===== src/rtl/fpu_result_buffer.sv =====
// Result FIFO behind the FPU adder: show-ahead queue with sticky exception flags and a drop counter.
// Optional build macro FPU_RESBUF_STATS_EN adds saturating overflow/underflow push counters.
module fpu_result_buffer #(
  parameter int DEPTH = 8,
  parameter int CNT_W = 8
) (
  input  logic                       clk,
  input  logic                       rst,
  input  logic                       in_valid,
  input  logic [31:0]                in_data,
  input  logic [3:0]                 in_status,
  output logic                       in_ready,
  output logic                       out_valid,
  input  logic                       out_ready,
  output logic [31:0]                out_data,
  output logic [3:0]                 out_status,
  output logic [$clog2(DEPTH):0]     level,
  output logic [2:0]                 acc_flags,
  input  logic                       flags_clr,
  output logic [CNT_W-1:0]           drop_cnt,
  output logic                       lost
`ifdef FPU_RESBUF_STATS_EN
  ,
  output logic [15:0]                ovf_cnt,
  output logic [15:0]                unf_cnt
`endif
);

  localparam int PW = $clog2(DEPTH);
  localparam int LW = PW + 1;
  localparam logic [LW-1:0]    FULL_LVL = LW'(DEPTH);
  localparam logic [CNT_W-1:0] CNT_MAX  = {CNT_W{1'b1}};

  logic [35:0]    mem_reg [DEPTH];
  logic [PW-1:0]  wr_ptr_reg, rd_ptr_reg;
  logic [LW-1:0]  level_reg, level_next;
  logic [2:0]     acc_flags_reg, acc_flags_next;
  logic           lost_reg, lost_next;
  logic [CNT_W-1:0] drop_cnt_reg, drop_cnt_next;
  logic           push, pop, drop;

  assign in_ready  = (level_reg != FULL_LVL);
  assign out_valid = (level_reg != '0);
  assign push      = in_valid && in_ready;
  assign drop      = in_valid && !in_ready;
  assign pop       = out_valid && out_ready;

  // Show-ahead head: the entry under the read pointer is always visible.
  assign out_data   = mem_reg[rd_ptr_reg][31:0];
  assign out_status = mem_reg[rd_ptr_reg][35:32];

  assign level     = level_reg;
  assign acc_flags = acc_flags_reg;
  assign lost      = lost_reg;
  assign drop_cnt  = drop_cnt_reg;

  genvar gi;
  generate
    for (gi = 0; gi < DEPTH; gi++) begin : g_entry
      always_ff @(posedge clk) begin
        if (rst) begin
          mem_reg[gi] <= '0;
        end else if (push && (wr_ptr_reg == PW'(gi))) begin
          mem_reg[gi] <= {in_status, in_data};
        end
      end
    end
  endgenerate

  always_comb begin
    level_next = level_reg;
    if (push && !pop) begin
      level_next = level_reg + LW'(1);
    end else if (pop && !push) begin
      level_next = level_reg - LW'(1);
    end

    // A clear coinciding with a new event still keeps that event's contribution.
    acc_flags_next = flags_clr ? 3'b000 : acc_flags_reg;
    if (push) begin
      acc_flags_next = acc_flags_next | in_status[2:0];
    end

    lost_next = (flags_clr ? 1'b0 : lost_reg) | drop;

    drop_cnt_next = drop_cnt_reg;
    if (drop && (drop_cnt_reg != CNT_MAX)) begin
      drop_cnt_next = drop_cnt_reg + CNT_W'(1);
    end
  end

  always_ff @(posedge clk) begin
    if (rst) begin
      wr_ptr_reg    <= '0;
      rd_ptr_reg    <= '0;
      level_reg     <= '0;
      acc_flags_reg <= '0;
      lost_reg      <= 1'b0;
      drop_cnt_reg  <= '0;
    end else begin
      if (push) begin
        wr_ptr_reg <= wr_ptr_reg + PW'(1);
      end
      if (pop) begin
        rd_ptr_reg <= rd_ptr_reg + PW'(1);
      end
      level_reg     <= level_next;
      acc_flags_reg <= acc_flags_next;
      lost_reg      <= lost_next;
      drop_cnt_reg  <= drop_cnt_next;
    end
  end

`ifdef FPU_RESBUF_STATS_EN
  logic [15:0] ovf_cnt_reg, unf_cnt_reg;

  assign ovf_cnt = ovf_cnt_reg;
  assign unf_cnt = unf_cnt_reg;

  always_ff @(posedge clk) begin
    if (rst) begin
      ovf_cnt_reg <= '0;
      unf_cnt_reg <= '0;
    end else if (push) begin
      if (in_status[2] && (ovf_cnt_reg != 16'hFFFF)) begin
        ovf_cnt_reg <= ovf_cnt_reg + 16'd1;
      end
      if (in_status[1] && (unf_cnt_reg != 16'hFFFF)) begin
        unf_cnt_reg <= unf_cnt_reg + 16'd1;
      end
    end
  end
`endif

endmodule

===== config.mk =====
export PLATFORM = ihp-sg13g2
export DESIGN_NAME = fpu_result_buffer
export DESIGN_NICKNAME = d
export VERILOG_FILES = /design/src/rtl/fpu_result_buffer.sv
export SDC_FILE = /design/constraint.sdc
export NUM_CORES = 1
export LEC_CHECK = 0
export BUFFER_PORTS_ARGS = -buffer_cell sg13g2_buf_2
export CAP_MARGIN = 20
export CORE_ASPECT_RATIO = 1.75
export CORE_MARGIN = 17
export CORE_UTILIZATION = 50
export CTS_BUF_LIST = sg13g2_buf_2
export CTS_CLUSTER_DIAMETER = 100
export DETAILED_ROUTE_END_ITERATION = 7
export HOLD_SLACK_MARGIN = 0.12
export PLACE_DENSITY_LB_ADDON = 0.25
export SLEW_MARGIN = 0
export SYNTH_ARGS = -nofsm -noshare
export SYNTH_HDL_FRONTEND = slang
export SYNTH_SLANG_ARGS = --single-unit

===== constraint.sdc =====
create_clock -name clk -period 1.7 [get_ports clk]
set_input_delay 0.17 -clock clk [delete_from_list [all_inputs] [get_ports clk]]
set_output_delay 0.17 -clock clk [all_outputs]
set_load 0.02 [all_outputs]

# Yosys cells after proc, flatten, opt, wreduce, memory -nomap -nowiden
# Memories as Yosys holds them, arrays and structs flattened. A register that Yosys moved wholly into a read port is not among the register bits.
# Index checks and enable logic that the tools add are counted.
# word_totals
reg_bits,22
latch_bits,0
mem_bits_rw,288
rom_bits,0
in_bits,41
out_inout_bits,54
elab_cells,92
mem_count,1
# op_classes
addsub,5
mul,0
div,0
magnitude_cmp,0
n_eq_ne,9
n_shift,0
muxes,41
bitwise_logic,10
reduce_logical,20
# mem_list
memory,depth,word_bits,read_ports,rd_clocked_by_memory_dff,write_ports,line_no,source
mem_reg,8,36,1,1,8,34,logic [35:0] mem_reg [DEPTH];
# ops
op,n
36-bit 2-to-1 mux,8
1-bit 2-to-1 mux,27
1-bit logical AND,14
3-bit == test (second input constant),4
3-bit 2-to-1 mux,4
1-bit bitwise OR,9
8-bit by 1-bit adder with 8-bit output (second input constant),1
4-bit 2-to-1 mux,2
8-bit != test (second input constant),1
3-bit by 1-bit adder with 3-bit output (second input constant),2
3-bit by 2-bit == test with 1-bit output (second input constant),2
4-bit by 1-bit adder with 4-bit output (second input constant),1
4-bit != test (second input constant),1
4-bit nonzero test,1
4-bit by 1-bit subtractor with 4-bit output (second input constant),1
3-bit by 1-bit == test with 1-bit output (second input constant),1
1-bit zero test,3
3-bit zero test,1
3-bit bitwise OR,1
2-bit nonzero test,1

# Depth between registers and ports, before layout
# Gate-level depths: netlist of run 1.
# logic_depth
word_depth,7
depth_mapped,9
mapped_depth_nobuf,4

# Least setup slack after synthesis of run 1
# OpenSTA, ideal clock, no wires.
# synth_path
path_kind,register -> register
start,register level_reg[1] (netlist: level[1])
end,memory mem_reg[1][0]
setup_ps,122
arrival_time_ps,1162
t_required_ps,1578
setup_slack_ps,416
path_stages_with_launch,9
n_path_buf,4
synth_period_minus_slack_ps,1284
cell_sequence,dfrbpq_1 -> buf_8 -> or3_2 -> o21ai_1 -> buf_8 -> or4_2 -> buf_16 -> buf_16 -> mux2_1
# synth_rtl
item,line_no,source
"start, declared",36,"logic [LW-1:0] level_reg, level_next;"
"start signal, assigned",107,level_reg <= level_next;
"end, declared",34,

==> flow_summary.ini, run 1 <==
[worst_hold_path]
worstHoldPathType = in -> reg

[synthesis]
synth_cell_types = 38
synth_seq_cells = 313
synth_area_sq_um = 30400
yosysWarnings = 1
synth_area_leaders = dfrbpq_1, mux2_1, mux4_1, nor2b_1, a21oi_1
synth_top_area_share = 0.505
yosys.area.top_type = dfrbpq_1
ys.flop_type = dfrbpq_1
synth_cells = 1498
ys_seq_area_frac = 0.505
avgSynthCellArea_sq_um = 20.3

[floorplanning]
fp.coreArea_sq_um = 59700
start_util = 0.509
die-height_um = 360
io_pins = 95
nWellTaps = 0
row_count = 85
fp.dieW_um = 220
die_area_sq_um = 79300

[grt]
antenna_found_initial = 0
grt_pass1_vias = 13000
grt_max_degree = 9
grt_overflow = 0
grtUsageTotal = 0.0981
grt_pass1_wl_um = 91200

[sta]
worst_hold_slack_ns = 0.216
drv_slew = 0
finalSetupViolCount = 0
finalHoldViolCount = 0
max-slew-margin-rel = 0.873
tightest_slew_ns = 0.319
fin_worst_skew_ns = 0.0405
max_clock_freq_mhz = 591
finalCritPeriodShare = 0.995
rsz0062_at_grt = yes
drv_fanout = 0
min_period_ns = 1.69

[final_layout]
largest_reg_flops = 288
syn_to_final_growth_pct = 16.3
finalNetCount = 2084
drive_above_1_share = 0.120
final_cell_area_sq_um = 35300
antennaDiodeCount = 0

[run_status]
outcome = finished, final reports clean

[critical_path]
regToRegSetupSlack_ns = 0.10
crit_chain = buf_16 > buf_16 > mux4_1 > mux2_2 > buf_8
cpMostUsedCell = buf_16
critPathTopFamily = multiplexers
cp-endpoint = out_data[24]
max_stage_delay_ns = 0.28
critPathRequiredTime_ns = 1.53
crit_path_end_kind = output port
regToRegStartpoint = level[1]
r2r-end = mem_reg[5][7]
rr_worst_depth = 7
path_depth = 5
start_kind = flip-flop
worstPathArrival_ns = 1.52
worstSetupPathType = reg -> out
crit_buf_inv = 3
cp_slowest_cell = dfrbpq_2
crit_fanout = 8

[placed_design]
dp_hpwl_um = 44400
place_congestion = 0.500
placed_area_sq_um = 33300
placement.io_buffers = 94

[power]
combPwrFrac = 0.208
clockPowerShare = 0.139
power_leakage_nw = 1710
power-per-cell-area_nw_per_um2 = 452
peakVddDrop_mv = 5.69
sw_frac_of_total = 0.213
p_seq_frac = 0.652
p_int_mw = 12.5
p_sw_mw = 3.39

[routing]
wirelength_um = 58500
drtIter0Drc = 761
wl_metal4_um = 1840
via_per_inst = 6.20
final_antenna_net_count = 0
drc = 0
vias = 12700
drt-pass1-iter-count = 5
metal3WireLength_um = 23500
wl_metal2_um = 33200
wire_per_inst_um = 28.6

[clock_tree]
clkSinkCount = 313
h-tree-depth = 3
cts_root_buf = buf_2
clockBufferDepth = 3
clkTransAtPathRegs_ns = 0.09
cts_made_buffers = 49
cts_tree = built
insertion_delay_ns = 0.54

[job]
maxCapViolCount = 0
-- per-layer routing --
metal / global-route usage / up-vias / part of all wire
Metal1: - / 6420 / -
Metal2: 0.268 / 5921 / 0.57
Metal3: 0.137 / 322 / 0.40
Metal4: 0.000550 / 0 / 0.032
Metal5: 0 / - / 0
-- cell usage in the layout, fill, tap and decap left out, types with 2 or more instances in the layout --
master and count:
xnor2_1 3, mux2_1 175, nand2_1 7, buf_16 12, mux2_2 7, and3_2 2, buf_2 168, nand3b_1 2
nand4_1 4, dfrbpq_1 310, nor2b_1 189, and4_1 2, buf_4 12, a22oi_1 4, mux4_1 72, a21oi_1 162
nand2b_1 2, dlygate4sd3_1 40, buf_8 34, or2_1 2, tiehi 313, buf_1 163, or4_1 2, dfrbpq_2 3
o21ai_1 150, and3_1 2, and2_1 2, xor2_1 3, inv_1 9, nor3_1 6, nor2_1 17, nand3_1 151
a221oi_1 4
-- logic make-up (layout without fill, tap and decap cells) --
group	Yosys count	after routing	synth area share
muxes	254	254	0.199
xor gates and xnor gates	6	6	0.00287
and+or+nand+nor	396	396	0.120
buffers and inverters	207	440	0.0757
AOI/OAI and AO/OA	321	321	0.0971
DFF	313	313	0.505
other	1	313	0.000239
-- worst min-delay path, delay by kind of cell --
family | cells | cell delay (ns)
buffers and inverters | 2 | 0.46
AO/OA/AOI/OAI | 1 | 0.05
AND/OR/NAND/NOR | 1 | 0.04
-- how the worst min path moves through the flow --
stage	startpoint	to	slack, ns	depth (start not counted)
2_1_floorplan	mem_reg[6][0]	mem_reg[6][0]	0.29	2
4_1_cts	in_data[30]	mem_reg[7][30]	0.20	4
3_5_place_dp	mem_reg[6][2]	mem_reg[6][2]	0.30	2
5_1_grt	in_data[7]	mem_reg[2][7]	0.15	4
3_3_place_gp	mem_reg[7][2]	mem_reg[7][2]	0.29	2
6_report	in_data[31]	mem_reg[6][31]	0.22	4
-- area by class of cell --
| class | count | area [sq um] |
|---|---|---|
| Clock buffer | 49 | 445 |
| Clock inverter | 2 | 23.6 |
| Fill cell | 3121 | 24400 |
| Inverter | 9 | 50.8 |
| Multi-Input combinational cell | 977 | 12700 |
| Sequential cell | 313 | 15300 |
| Tie cell | 313 | 2270 |
| Timing Repair Buffer | 380 | 4440 |
-- cells in the mapped netlist (5+ instances only) --
cell and number:
inv_1 8, nor2b_1 189, buf_1 102, buf_2 55, nand2_1 7, o21ai_1 150, buf_4 5, buf_8 32
mux2_1 182, nor2_1 17, dfrbpq_1 313, nand3_1 151, nor3_1 6, mux4_1 72, a21oi_1 162
-- power groups by stage --
stage | Combinational [mW] | Sequential, mW | Clock, mW
after floorplan | 2.43 | 10.6 | 0
after global placement | 3.04 | 10.6 | 0
after detailed placement | 3.05 | 10.7 | 0
after CTS | 3.16 | 10.4 | 2.24
after global routing | 3.57 | 10.4 | 2.49
final | 3.32 | 10.4 | 2.22
-- per-stage QoR --
step                      setup slack (ns)  setup TNS [ns]  power, mW  instances  utilization
after detailed placement           0.00817               0       13.7       1940        0.558
after global placement            -0.00352        -0.00352       13.7       1940        0.558
after global routing                -0.141           -3.42       16.5       2043        0.591
after floorplan                      0.416               0       13.0       1810            -
after CTS                          -0.0481          -0.522       15.8       2034        0.581
final                              0.00843               0       15.9       2043        0.591
-- what timing repair did --
action	4_1_cts	5_1_grt
setup buffers	3	9
hold buffers	40	0
pin swaps	1	1
setup endpoints to repair	54	53
hold endpoints to repair	308	0
gates resized for setup	35	47
No activity file was read; power rests on OpenSTA's default activity.
==> run 2, diff against run 1 <==
==> constraint.sdc (replaced) <==
create_clock -name clk -period 1.7 [get_ports clk]
set_input_delay 0.34 -clock clk [delete_from_list [all_inputs] [get_ports clk]]
set_output_delay 0.34 -clock clk [all_outputs]
set_load 0.02 [all_outputs]
==> run 2 against run 1 <==
The flow now finishes with violations (negative setup slack); design area down 0.44%; sequential share of layout area rose by 0.20 points; via count grew 0.32%; highest routed layer is now Metal5; worst setup slack worse by 0.17 ns; die area unchanged; non-clock buffer count up 5; register-to-register slack gained 0.03 ns; routed wire length grew 1.8%; sequential power barely moved; fmax down 9.0%; final cell count rose by 0.24%.
==> flow_summary.ini, run 2 (same netlist as run 1, synthesis figures left out) <==
[run_status]
outcome = finished with violations
violations = negative setup slack

[sta]
max-slew-margin-rel = 0.767
drv_slew = 0
tightest_slew_ns = 0.585
finalSetupViolCount = 36
min_period_ns = 1.86
drv_fanout = 0
finalCritPeriodShare = 1.09
rsz0062_at_grt = yes
fin_worst_skew_ns = 0.0415
finalWorstSetupSlack_ns = -0.159
max_clock_freq_mhz = 538
finalHoldViolCount = 0

[routing]
wl_metal4_um = 2140
via_per_inst = 6.20
wl_metal2_um = 33600
drc = 0
vias = 12700
drtIter0Drc = 813
metal3WireLength_um = 23800
wirelength_um = 59600
wire_per_inst_um = 29.1
final_antenna_net_count = 0
drt-pass1-iter-count = 5

[critical_path]
critPathRequiredTime_ns = 1.36
start_kind = flip-flop
crit_fanout = 7
worstPathArrival_ns = 1.52
cp_slowest_cell = mux4_1
regToRegStartpoint = level[1]
r2r-end = mem_reg[6][27]
critPathTopFamily = multiplexers
max_stage_delay_ns = 0.25
worstSetupPathType = reg -> out
crit_path_end_kind = output port
crit_chain = buf_8 > buf_4 > mux4_1 > mux2_2 > buf_8
cpMostUsedCell = buf_8
rr_worst_depth = 8
regToRegSetupSlack_ns = 0.13
crit_buf_inv = 3

[clock_tree]
insertion_delay_ns = 0.54
clkSinkCount = 313
clkTransAtPathRegs_ns = 0.10
cts_root_buf = buf_2
clockBufferDepth = 3
h-tree-depth = 3
cts_tree = built
cts_made_buffers = 49

[power]
power-per-cell-area_nw_per_um2 = 456
power_leakage_nw = 1720
peakVddDrop_mv = 4.73
p_total_mw = 16.0

[placed_design]
placement.io_buffers = 94
placed_area_sq_um = 33500
place_congestion = 0.499
dp_hpwl_um = 45000

[worst_hold_path]
hold_depth = 3
hold_end = acc_flags[1]
worstHoldPathType = in -> reg
min_from = rst

[final_layout]
layout_commonest_cell = tiehi
syn_to_final_growth_pct = 15.8
largest_reg_flops = 288
nFillCells = 3115
drive_above_1_share = 0.123
final_util = 0.589
final_cell_area_sq_um = 35100
antennaDiodeCount = 0
final_cell_mix = tiehi, dfrbpq_1, nor2b_1
finalNetCount = 2089

[floorplanning]
nWellTaps = 0
die-height_um = 360
fp.coreArea_sq_um = 59700
start_util = 0.509
die_area_sq_um = 79300
row_count = 85
fp.dieW_um = 220
io_pins = 95

[grt]
grt_max_degree = 9
grtUsageTotal = 0.100
antenna_found_initial = 0
grt_overflow = 0
grt_pass1_vias = 13100
grt_pass1_wl_um = 92500

[job]
maxCapViolCount = 0
==> run 2: worst max path at each step <==
stage / end / cells past startpoint
6_report: out_status[2] / 5
5_1_grt: out_data[14] / 5
4_1_cts: out_status[2] / 5
3_5_place_dp: mem_reg[2][22] / 9
3_3_place_gp: mem_reg[0][7] / 7
2_1_floorplan: out_data[10] / 4
==> run 2: layout make-up <==
| cell class | instances | area, sq um | area share |
|---|---|---|---|
| clock buffers | 49 | 445 | 0.0126 |
| flip-flops and latches | 313 | 15300 | 0.437 |
| tie cells | 313 | 2270 | 0.0646 |
| repair buffers | 385 | 4280 | 0.122 |
| multi-input cells | 977 | 12700 | 0.362 |
| clock inverters | 2 | 23.6 | 0.000671 |
| inverters | 9 | 50.8 | 0.00145 |
==> run 2: worst reg2reg max path, stage by stage, from the launching register on <==
cell and delay (ns):
dfrbpq_2 0.24, or3_2 0.19, o21ai_1 0.14, buf_8 0.13
buf_2 0.12, buf_1 0.18, buf_1 0.22, o21ai_1 0.10
a21oi_1 0.09
==> run 2: power by group <==
group	total, mW	switching [mW]	internal [mW]
Combinational	3.37	1.64	1.73
Sequential	10.4	0.153	10.3
Clock	2.23	1.64	0.592
==> run 2: per-layer routing <==
| layer | vias up | track usage | part of all wire |
|---|---|---|---|
| Metal4 | 6 | 0.00171 | 0.036 |
| Metal1 | 6430 | - | - |
| Metal5 | - | 0 | 0.00052 |
| Metal3 | 323 | 0.141 | 0.40 |
| Metal2 | 5945 | 0.271 | 0.56 |
==> run 2: metrics by stage <==
step | hold WS [ns] | setup TNS (ns) | setup WS (ns) | instances
final | 0.186 | -3.52 | -0.159 | 2048
after global routing | 0.140 | -8.76 | -0.283 | 2048
after CTS | 0.176 | -4.64 | -0.167 | 2047
after detailed placement | 0.297 | 0 | 0.0144 | 1951
after global placement | 0.292 | 0 | 0.202 | 1950
after floorplan | 0.285 | 0 | 0.328 | 1810
==> run 2: timing repair <==
item,4_1_cts,5_1_grt
setup buffers,5,1
setup endpoints to repair,36,42
hold buffers,40,0
gates resized for setup,43,15
endpoints found under the hold margin,153,0
